## config.mk

```make
export PLATFORM = asap7
export DESIGN_NAME = mux8way_rr_collector
export DESIGN_NICKNAME = d
export VERILOG_FILES = /design/src/rtl/mux8way_rr_collector_pkg.sv /design/src/rtl/mux8way_rr_collector_dmux8way.sv /design/src/rtl/mux8way_rr_collector_rr_pick8.sv /design/src/rtl/mux8way_rr_collector.sv
export SDC_FILE = /design/constraint.sdc
export NUM_CORES = 1
export LEC_CHECK = 0
export BUFFER_PORTS_ARGS = -buffer_cell BUFx2_ASAP7_75t_R
export CORE_UTILIZATION = 49
export CORNER = TC
export CTS_BUF_LIST = BUFx16f_ASAP7_75t_R
export DETAILED_ROUTE_END_ITERATION = 7
export PLACE_DENSITY = 0.82
export SYNTH_ARGS = -nofsm -noshare
export SYNTH_HDL_FRONTEND = slang
export SYNTH_HIERARCHICAL = 1
export SYNTH_MINIMUM_KEEP_SIZE = 0
export SYNTH_SLANG_ARGS = --single-unit
```

## constraint.sdc

```tcl
# times in ps, capacitances in fF
create_clock -name clk -period 564 [get_ports clk]
set_input_delay 28.2 -clock clk [delete_from_list [all_inputs] [get_ports clk]]
set_output_delay 28.2 -clock clk [all_outputs]
set_load 5 [all_outputs]
```

## src/rtl/mux8way_rr_collector_pkg.sv

```systemverilog
// Shared constants and helpers for the 8-lane mux/dmux family.
// Lane i occupies bits [lane_slice(i, width) +: width] of a packed lane bus.
package mux8way_rr_collector_pkg;

  localparam int LANES = 8;
  localparam int SEL_W = 3;

  function automatic int lane_slice(input int i, input int width);
    return i * width;
  endfunction

endpackage

```

## src/rtl/mux8way_rr_collector_dmux8way.sv

```systemverilog
// 1-to-8 demultiplexer: routes 'in' onto output bit 'sel', all others low.
module DMux8Way (
  input  logic       in,
  input  logic [2:0] sel,
  output logic [7:0] out
);

  always_comb begin
    out      = '0;
    out[sel] = in;
  end

endmodule

```

## src/rtl/mux8way_rr_collector_rr_pick8.sv

```systemverilog
// Combinational round-robin picker: first set request after 'last', wrapping mod 8.
module rr_pick8
  import mux8way_rr_collector_pkg::*;
(
  input  logic [LANES-1:0] req,
  input  logic [SEL_W-1:0] last,
  output logic             any,
  output logic [SEL_W-1:0] idx
);

  logic [2*LANES-1:0] dbl;
  logic [LANES-1:0]   rot;
  logic [SEL_W-1:0]   start;
  logic [SEL_W-1:0]   off;

  // Rotate the request vector so the lane just after 'last' sits at bit 0,
  // then take the lowest set bit; 3-bit arithmetic gives the mod-8 wrap.
  always_comb begin
    start = last + SEL_W'(1);
    dbl   = {req, req};
    rot   = dbl[start +: LANES];
    off   = '0;
    for (int j = LANES - 1; j >= 0; j--) begin
      if (rot[j]) off = SEL_W'(j);
    end
    idx = start + off;
    any = |req;
  end

endmodule

```

## src/rtl/mux8way_rr_collector.sv

```systemverilog
// Merges 8 valid/ready lanes into one registered stream with round-robin
// arbitration; each output word is tagged with its source lane index.
module mux8way_rr_collector #(
  parameter int WIDTH = 16
) (
  input  logic               clk,
  input  logic               rst_n,
  input  logic [7:0]         in_valid,
  input  logic [8*WIDTH-1:0] in_data,
  output logic [7:0]         in_ready,
  output logic               out_valid,
  output logic [WIDTH-1:0]   out_data,
  output logic [2:0]         out_sel,
  input  logic               out_ready
);

  import mux8way_rr_collector_pkg::*;

  logic             load;
  logic             any;
  logic [SEL_W-1:0] idx;
  logic [SEL_W-1:0] last;

  assign load = !out_valid || out_ready;

  rr_pick8 u_pick (
    .req  (in_valid),
    .last (last),
    .any  (any),
    .idx  (idx)
  );

  DMux8Way u_grant (
    .in  (load & any),
    .sel (idx),
    .out (in_ready)
  );

  // The output register only moves when empty or being drained; data is
  // loaded solely from the granted lane so ungranted lanes never leak in.
  always_ff @(posedge clk or negedge rst_n) begin
    if (!rst_n) begin
      out_valid <= 1'b0;
      out_data  <= '0;
      out_sel   <= '0;
      last      <= SEL_W'(LANES - 1);
    end else if (load) begin
      if (any) begin
        out_valid <= 1'b1;
        out_data  <= in_data[lane_slice(int'(idx), WIDTH) +: WIDTH];
        out_sel   <= idx;
        last      <= idx;
      end else begin
        out_valid <= 1'b0;
      end
    end
  end

endmodule

```

After elaboration in Yosys (flattened, before gate mapping) --
Index checks and enable logic that the tools add are counted.
Word-level totals: register bits 23, bits of input ports 139
Operators by class: $add $sub $neg 2, order comparisons 2, shifts and indexed selects 2, mux-type cells 11, bitwise logic cells 2, reductions and logical operators 5
Operators by type and width (count):
- indexed part select 128 x 8 -> 16 bit | 1
- 2-to-1 mux 3 bit | 8
- indexed part select 16 x 4 -> 8 bit | 1
- AND 8 bit | 1
- OR reduction 8 bit | 1
- less-than comparator 3 x 4 -> 1 bit (second input constant) | 1
- adder 3 x 1 -> 3 bit (second input constant) | 1
- adder 3 bit | 1
- demux 1 bit (select 3 bit) | 1
- greater-or-equal comparator 3 x 1 -> 1 bit (second input constant) | 1
- 2-to-1 mux 1 bit | 2
- AND reduction 2 bit | 1
- AND 1 bit | 1
- logical AND 1 bit | 1
- zero test 1 bit | 1
- logical OR 1 bit | 1

Longest topological paths before layout --
Gate-level depths: netlist of run 1.
depth in word-level cells 16, gate-level depth with buffers 17, mapped depth without buffers 14

By module --
The synthesis of run 1 kept the hierarchy.
By module, submodules not included:
- mux8way_rr_collector | instances 1, cells each 327, area an instance 35.808 µm²
- rr_pick8 | instances 1, cells each 77, area an instance 7.990 µm²
- DMux8Way | instances 1, cells each 12, area an instance 1.181 µm²

Worst setup path before layout of run 1 --
No wires, ideal clock.
path kind register to register, start point reg last[1], end point reg out_data[10], setup time 21.2 ps, data arrival time 520.0 ps, required time 542.8 ps, slack 22.8 ps, stages on the path, launching flop included 18, path through DFFASRHQNx1 INVx1 INVx1 BUFx2 OA211x2 OR3x1 OAI21x1 AND4x1 OA21x2 AND2x2 FAx1 INVx1 BUFx12f BUFx12f NAND2x1 OA211x2 NOR2x1 OA222x2
On the way: cells in the longest elaborated chain, start to end 12
RTL lines:
- from (decl) | RTL line mux8way_rr_collector.sv:22 | logic [SEL_W-1:0] last;
- from (signal assigned) | RTL line mux8way_rr_collector.sv:46 | last <= SEL_W'(LANES - 1);
- from (signal assigned) | RTL line mux8way_rr_collector.sv:52 | last <= idx;
- adder 3 x 1 -> 3 bit (*) | RTL line mux8way_rr_collector_rr_pick8.sv:19 | start = last + SEL_W'(1);
- indexed part select 16 x 4 -> 8 bit | RTL line mux8way_rr_collector_rr_pick8.sv:21 | rot = dbl[start +: LANES];
- 2-to-1 mux 3 bit (8 in a row) | RTL line mux8way_rr_collector_rr_pick8.sv:24 | if (rot[j]) off = SEL_W'(j);
- adder 3 bit (*) | RTL line mux8way_rr_collector_rr_pick8.sv:26 | idx = start + off;
- named net idx[1] | RTL line mux8way_rr_collector.sv:21 | logic [SEL_W-1:0] idx;
- indexed part select 128 x 8 -> 16 bit (*) | RTL line mux8way_rr_collector.sv:50 | out_data <= in_data[lane_slice(int'(idx), WIDTH) +: WIDTH];
- to (signal assigned) | RTL line mux8way_rr_collector.sv:50
- to (decl) | RTL line mux8way_rr_collector.sv:12 | output logic [WIDTH-1:0] out_data,
The timed path passes the listed nets; every way through them passes the cells marked *. A chain may end at the register's enable or synchronous reset.

Worst setup path after layout of run 1 --
start point reg last[1], end point reg out_data[3]
Same word-level chain as after synthesis.

==> results of run 1 <==
[worst register-to-register path: stages, from the launching register on]
cell	delay, ps
DFFASRHQNx1	61
INVx2	18
BUFx6f	22
OR2x2	23
OA211x2	41
OR3x1	37
OAI21x1	12
AND4x1	30
OA21x2	25
AND2x4	21
FAx1	60
INVx3	39
BUFx6f	29
BUFx16f	23
NAND2x1	11
OA211x2	35
NOR2x1	15
OA222x2	34
[cell families after synthesis]
kind of cell | after synthesis | share of synthesized area (%)
xor+xnor | 6 | 2.17
compound gates | 119 | 32.4
fa+ha+maj | 1 | 0.454
buf+inv | 124 | 17.2
simple gates | 142 | 28.2
flops | 23 | 19.4
other cells | 1 | 0.0972
[stage by stage]
stage / utilization, % / setup TNS, ps
6_report: 68.3 / 0
5_1_grt: 68.3 / -28.3
4_1_cts: 65.8 / 0
3_5_place_dp: 64.4 / -92.5
3_3_place_gp: 64.4 / -4.54
2_1_floorplan: - / 0
[layout make-up]
| cell class | count | area [um^2] |
|---|---|---|
| well taps | 70 | 2.04 |
| inverters | 96 | 4.34 |
| flip-flops and latches | 23 | 8.72 |
| clock buffers | 3 | 0.962 |
| tie cells | 23 | 1.01 |
| fillers | 466 | 28.4 |
| multi-input cells | 268 | 28.6 |
| clock inverters | 1 | 0.0583 |
| repair buffers | 191 | 15.7 |
[cell usage in the layout, fill, tap and decap left out, drive strengths merged, types with 2 or more instances in the layout]
| cell | instances |
|---|---|
| BUF | 194 |
| INV | 97 |
| OA211 | 79 |
| NAND2 | 72 |
| NOR2 | 35 |
| DFFASRHQN | 23 |
| TIEHI | 23 |
| OA222 | 16 |
| OAI21 | 13 |
| OR2 | 11 |
| OR3 | 8 |
| AND4 | 7 |
| OA21 | 6 |
| AO21 | 5 |
| XNOR2 | 4 |
| AND2 | 4 |
| AND3 | 2 |
| XOR2 | 2 |
| OR4 | 2 |
[Yosys cell counts, drive strengths merged]
library cell | count | share of area (%)
OA21 | 6 | 1.4
OA211 | 79 | 20
TIEHI | 1 | 0.097
OR5 | 1 | 0.26
OR4 | 2 | 0.45
XNOR2 | 4 | 1.5
OR3 | 8 | 1.6
INV | 96 | 9.5
AND4 | 7 | 1.8
BUF | 28 | 7.8
NAND2 | 72 | 14
AO21 | 5 | 0.97
OR2 | 11 | 2.1
AND2 | 4 | 0.78
AND3 | 2 | 0.45
DFFASRHQN | 23 | 19
OAI21 | 13 | 3.4
XOR2 | 2 | 0.71
NOR2 | 35 | 6.8
FA | 1 | 0.45
OA222 | 16 | 6.2
[flip-flops by register name (all words and copies together) (netlist names)]
name	count
last	3
out_sel	3
out_data	16
out_valid	1
[worst max-delay path by stage]
stage	endpoint	from
finish	out_data[3]	last[1]
detailed placement	out_data[3]	last[1]
floorplan	out_data[10]	last[1]
CTS	out_data[9]	last[1]
global placement	out_data[2]	last[1]
global route	out_data[3]	last[1]
[metal layers]
metal  up-vias  wire length (um)  share of wire, %  global-route usage, %
M1        1751                 -                 -                      -
M2        2338               385                29                   22.1
M3         431               623                47                   21.7
M4          98               216                16                   6.27
M5           2                91               6.9                   4.77
M6           0                 0                 0                      0
M7           -                 0                 0                      0
[what timing repair did]
action / CTS / global route
pin swaps: 0 / 6
setup endpoints to repair: 16 / 24
cloned: 0 / 4
setup buffers: 3 / 10
hold buffers: 0 / 0
resized for setup: 0 / 14
==> flow_metrics.py, run 1 <==
metrics = {
    "die": {
        "dieArea_um2": 134,
        "dieWidth_um": 11.6,
        "start_util_pct": 50.1,
        "chipHeight_um": 11.6,
        "io-pin-count": 167,
        "core_area_um2": 89.8,
        "row_count": 35,
    },
    "worst_setup_path": {
        "path_buf_inv": 5,
        "rr_endpoint": "out_data[3]",
        "start_kind": "flop",
        "crit_arrival_ps": 573,
        "slowest_delay_ps": 61,
        "path_cells": "INVx2 -> BUFx6f -> OR2x2 -> OA211x2 -> OR3x1 -> OAI21x1 -> AND4x1 -> OA21x2 -> AND2x4 -> FAx1 -> INVx3 -> BUFx6f -> BUFx16f -> NAND2x1 -> OA211x2 -> NOR2x1 -> OA222x2",
        "path_depth": 17,
        "end_kind": "flop",
        "setup.worst_path.class": "flop to flop",
        "reg2reg_from": "last[1]",
        "cp_max_fo": 13,
        "cp_slowest_cell": "DFFASRHQNx1",
        "crit_family": "compound AO/OA/AOI/OAI gates",
        "worstPathRequired_ps": 584,
        "r2r_slack_ps": 11,
        "r2r_cells": 17,
    },
    "timing": {
        "fin_crit_ps": 553,
        "tightest_slew_ps": 180,
        "drv_slew": 0,
        "setup_viol": 0,
        "fin_ws_ps": 11.0,
        "hold_violations": 0,
        "period_share_pct": 98.0,
        "maxSlewHeadroom_pct": 43.7,
        "clock_skew_ps": 2.03,
        "whs_ps": 5.28,
        "max_freq_mhz": 1810,
    },
    "route": {
        "drtPass1Iterations": 4,
        "wl_per_cell_um": 1.95,
        "drt_iter0_markers": 146,
        "avgViaCountPerCell": 6.84,
        "routed_wl_um": 1320,
        "drt.antenna.violating_nets": 0,
        "drc": 0,
        "vias": 4620,
    },
    "grt": {
        "grt_max_degree": 55,
        "grt_overflow": 0,
        "grt_pass1_vias": 4364,
        "grt_usage_pct": 11.1,
        "grt_pass1_wl_um": 1980,
    },
    "worst_hold_path": {
        "worstHoldPathType": "input pin to async pin",
    },
    "yosys": {
        "synth.distinct_cells": 28,
        "syn_area_per_cell_um2": 0.108,
        "ys_seq_area_share_pct": 19.4,
        "synth_cells": 416,
        "synth_warnings": 34,
        "syn_area_um2": 45.0,
        "synth-seq-cells": 23,
    },
    "clock_tree": {
        "cts_buffers": 3,
        "cts_tree": "built",
        "cts.sinks": 23,
        "cts.clk_slew.worst_paths_ps": 12,
        "htree_levels": 1,
        "clock_path_buffers": 2,
        "root_buffer": "BUFx16f",
        "clk_latency_ps": 37,
    },
    "placement": {
        "place_ws_ps": -9.18,
        "dpl.hpwl_um": 1020,
        "dp_cells": 654,
        "io_buffers": 166,
        "postPlaceCellArea_um2": 57.8,
        "routabilityCongestion": 0.601,
    },
    "cells_and_area": {
        "syn_to_final_growth_pct": 36.4,
        "nets": 746,
        "final_cells": 675,
        "post-route-cell-area_um2": 61.4,
        "diodes": 0,
        "drive_gt1_share_pct": 55.0,
    },
    "run_status": {
        "status": "finished, final reports clean",
    },
    "job": {
        "cap_violations": 0,
    },
}
Power of run 1 is not shown: default switching activity piles up to over one toggle a cycle in this logic, so the estimate is an artifact.
==> inputs of run 2 (changes only) <==
--- a/config.mk
+++ b/config.mk
@@ -6,13 +6,11 @@
 export NUM_CORES = 1
 export LEC_CHECK = 0
 export BUFFER_PORTS_ARGS = -buffer_cell BUFx2_ASAP7_75t_R
-export CORE_UTILIZATION = 49
+export CORE_UTILIZATION = 50
 export CORNER = TC
 export CTS_BUF_LIST = BUFx16f_ASAP7_75t_R
 export DETAILED_ROUTE_END_ITERATION = 7
 export PLACE_DENSITY = 0.82
 export SYNTH_ARGS = -nofsm -noshare
 export SYNTH_HDL_FRONTEND = slang
-export SYNTH_HIERARCHICAL = 1
-export SYNTH_MINIMUM_KEEP_SIZE = 0
 export SYNTH_SLANG_ARGS = --single-unit
==> run 2 against run 1 <==
The run now ends with negative setup slack unresolved. Global-route usage up 2.1 points. Count of clock-buffer cells in the layout unchanged. Critical path depth unchanged. First-iteration DRC count increased by 13%. Worst setup slack lost 49 ps. Synthesized cell count is 3.1% lower. Sequential share of layout area fell by 1.6 points. Core utilization rose by 7.2 points. Worst hold slack better by 0.81 ps. Die area is 3.2% higher. Via count up 9.4%.
==> flow_metrics.py, run 2 <==
metrics = {
    "yosys": {
        "synth_warnings": 1,
        "synth_async_sr_flop_share_pct": 100,
        "ys_seq_area_share_pct": 18.3,
        "ys.flop_type": "DFFASRHQNx1",
        "synth_comb_area_leader": "compound AO/OA/AOI/OAI gates",
        "synth-seq-cells": 23,
        "synth.distinct_cells": 36,
        "synth_compound_area_share_pct": 38.6,
        "synth_common_cells": "INVx1 (53), AND3x1 (41), NAND2x1 (41), OA211x2 (41)",
        "synth_cells": 403,
        "synth_top_area_share_pct": 18.3,
        "synthTopCellsByArea": "DFFASRHQNx1 (18%), OA211x2 (10%), AND3x1 (7.5%)",
        "synthAdderAreaFrac_pct": 0.428,
        "synth_top_cell_by_area": "DFFASRHQNx1",
        "syn_area_per_cell_um2": 0.118,
        "syn_area_um2": 47.6,
        "synth-simple-area-share_pct": 30.4,
        "synth-xor-area-share_pct": 1.01,
        "yosysMostFrequentCell": "INVx1",
    },
    "placement": {
        "dpl.hpwl_um": 1160,
        "io_buffers": 166,
        "dp_cells": 669,
        "routabilityCongestion": 0.587,
    },
    "cells_and_area": {
        "regMostFlops": "out_data",
        "final_cell_mix": "BUFx2 (158), INVx1 (51), BUFx3 (47)",
        "drive_gt1_share_pct": 58.9,
        "reg_top3": "out_data (16), last (3), out_sel (3)",
        "syn_to_final_growth_pct": 45.7,
        "final_common_cell": "BUFx2",
        "final_cells": 693,
        "diodes": 0,
        "largest_reg_flops": 16,
        "nets": 764,
        "final.fill_count": 443,
    },
    "timing": {
        "period_share_pct": 107,
        "maxSlewHeadroom_pct": 38.3,
        "setup_tns_ps": -679,
        "setup_viol": 24,
        "clock_skew_ps": 1.81,
        "hold_violations": 0,
        "fin_crit_ps": 602,
        "fin_ws_ps": -38.1,
        "drv_slew": 0,
        "tightest_slew_ps": 197,
        "whs_ps": 6.08,
        "grt_setup_unrepaired": "yes",
        "max_freq_mhz": 1660,
    },
    "grt": {
        "grt_max_degree": 62,
        "grt_overflow": 0,
        "grt_usage_pct": 13.2,
        "grt_pass1_vias": 4872,
        "grt_pass1_wl_um": 2360,
    },
    "worst_setup_path": {
        "crit_family": "simple AND/OR/NAND/NOR gates",
        "path_buf_inv": 3,
        "worstPathRequired_ps": 576,
        "end_kind": "flop",
        "cp_max_fo": 11,
        "crit_arrival_ps": 615,
        "cp_slowest_cell": "DFFASRHQNx1",
        "slowest_delay_ps": 74,
        "path_cells": "BUFx6f -> OR2x2 -> OA211x2 -> OR4x1 -> OR2x2 -> AND2x2 -> OAI22x1 -> FAx1 -> INVx1 -> OR5x1 -> AO211x2 -> AND4x2 -> NAND2x2 -> BUFx3 -> OA211x2 -> OA21x2 -> AOI221x1",
        "setup.worst_path.class": "flop to flop",
        "start_kind": "flop",
    },
    "route": {
        "avgViaCountPerCell": 7.29,
        "drc": 0,
        "routed_wl_um": 1540,
        "drt.antenna.violating_nets": 0,
        "vias": 5054,
        "wl_per_cell_um": 2.22,
        "drtPass1Iterations": 4,
        "drt_iter0_markers": 165,
    },
    "job": {
        "cap_violations": 0,
    },
    "die": {
        "start_util_pct": 51.9,
        "chipHeight_um": 11.8,
        "dieArea_um2": 138,
        "dieWidth_um": 11.8,
        "core_area_um2": 91.9,
        "row_count": 35,
        "io-pin-count": 167,
    },
    "clock_tree": {
        "clock_path_buffers": 2,
        "cts_tree": "built",
        "cts.clk_slew.worst_paths_ps": 12,
        "cts.sinks": 23,
        "postCtsHoldBufs": 0,
        "root_buffer": "BUFx16f",
        "cts_buffers": 3,
        "htree_levels": 1,
        "clk_latency_ps": 37,
    },
    "run_status": {
        "violations": "negative setup slack",
        "status": "complete, but fails checks",
    },
    "worst_hold_path": {
        "worstHoldPathType": "input pin to async pin",
    },
}
-- run 2: kinds of logic (layout without fill, tap and decap cells) --
family / after synthesis / after routing
xor+xnor: 3 / 3
compound gates: 129 / 129
flops: 23 / 23
other cells: 1 / 23
buf+inv: 88 / 285
simple gates: 158 / 159
fa+ha+maj: 1 / 1
-- run 2: what timing repair did --
| action | CTS | global route |
|---|---|---|
| pin swaps | 17 | 9 |
| setup endpoints to repair | 24 | 26 |
| gates cloned | 4 | 0 |
| setup buffers | 14 | 2 |
| resized for setup | 44 | 5 |
-- run 2: worst paths after layout --
kind	to	cells after the start	startpoint	slack, ps
max in group asynchronous	last[0]	1	rst_n	494
min in group clk	out_valid	3	out_ready	23
setup / recovery	out_data[14]	17	last[1]	-38
hold / removal	out_data[4]	1	rst_n	6
hold reg to reg	out_sel[1]	1	out_sel[1]	59
setup reg to reg	out_data[14]	17	last[1]	-38
-- run 2: routing by layer --
layer	global-route usage (%)	wire, um	vias to the layer above
M1	-	-	1877
M2	28.0	486	2615
M3	26.4	718	462
M4	4.74	213	100
M5	5.23	116	0
M6	0	0	0
M7	0	0	-
-- run 2: area by class of cell --
type	count	area, um^2	share of cell area, %
clock buffers	3	0.962	1.39
clock inverters	1	0.0437	0.0630
inverters	54	2.43	3.51
multi-input cells	292	35.0	50.4
flip-flops and latches	23	8.72	12.6
well taps	70	2.04	2.94
tie cells	23	1.01	1.45
repair buffers	227	19.2	27.6
-- run 2: metrics by stage --
step,cell area (um^2),worst slack [ps],util [%]
6_report,69.4,-38.1,75.6
5_1_grt,69.4,-47.7,75.6
4_1_cts,68.9,-31.9,75.0
3_5_place_dp,64.9,-27.2,70.7
3_3_place_gp,64.9,-14.8,70.7
2_1_floorplan,50.1,-31.3,-
Power of run 2 is left out for the same reason.
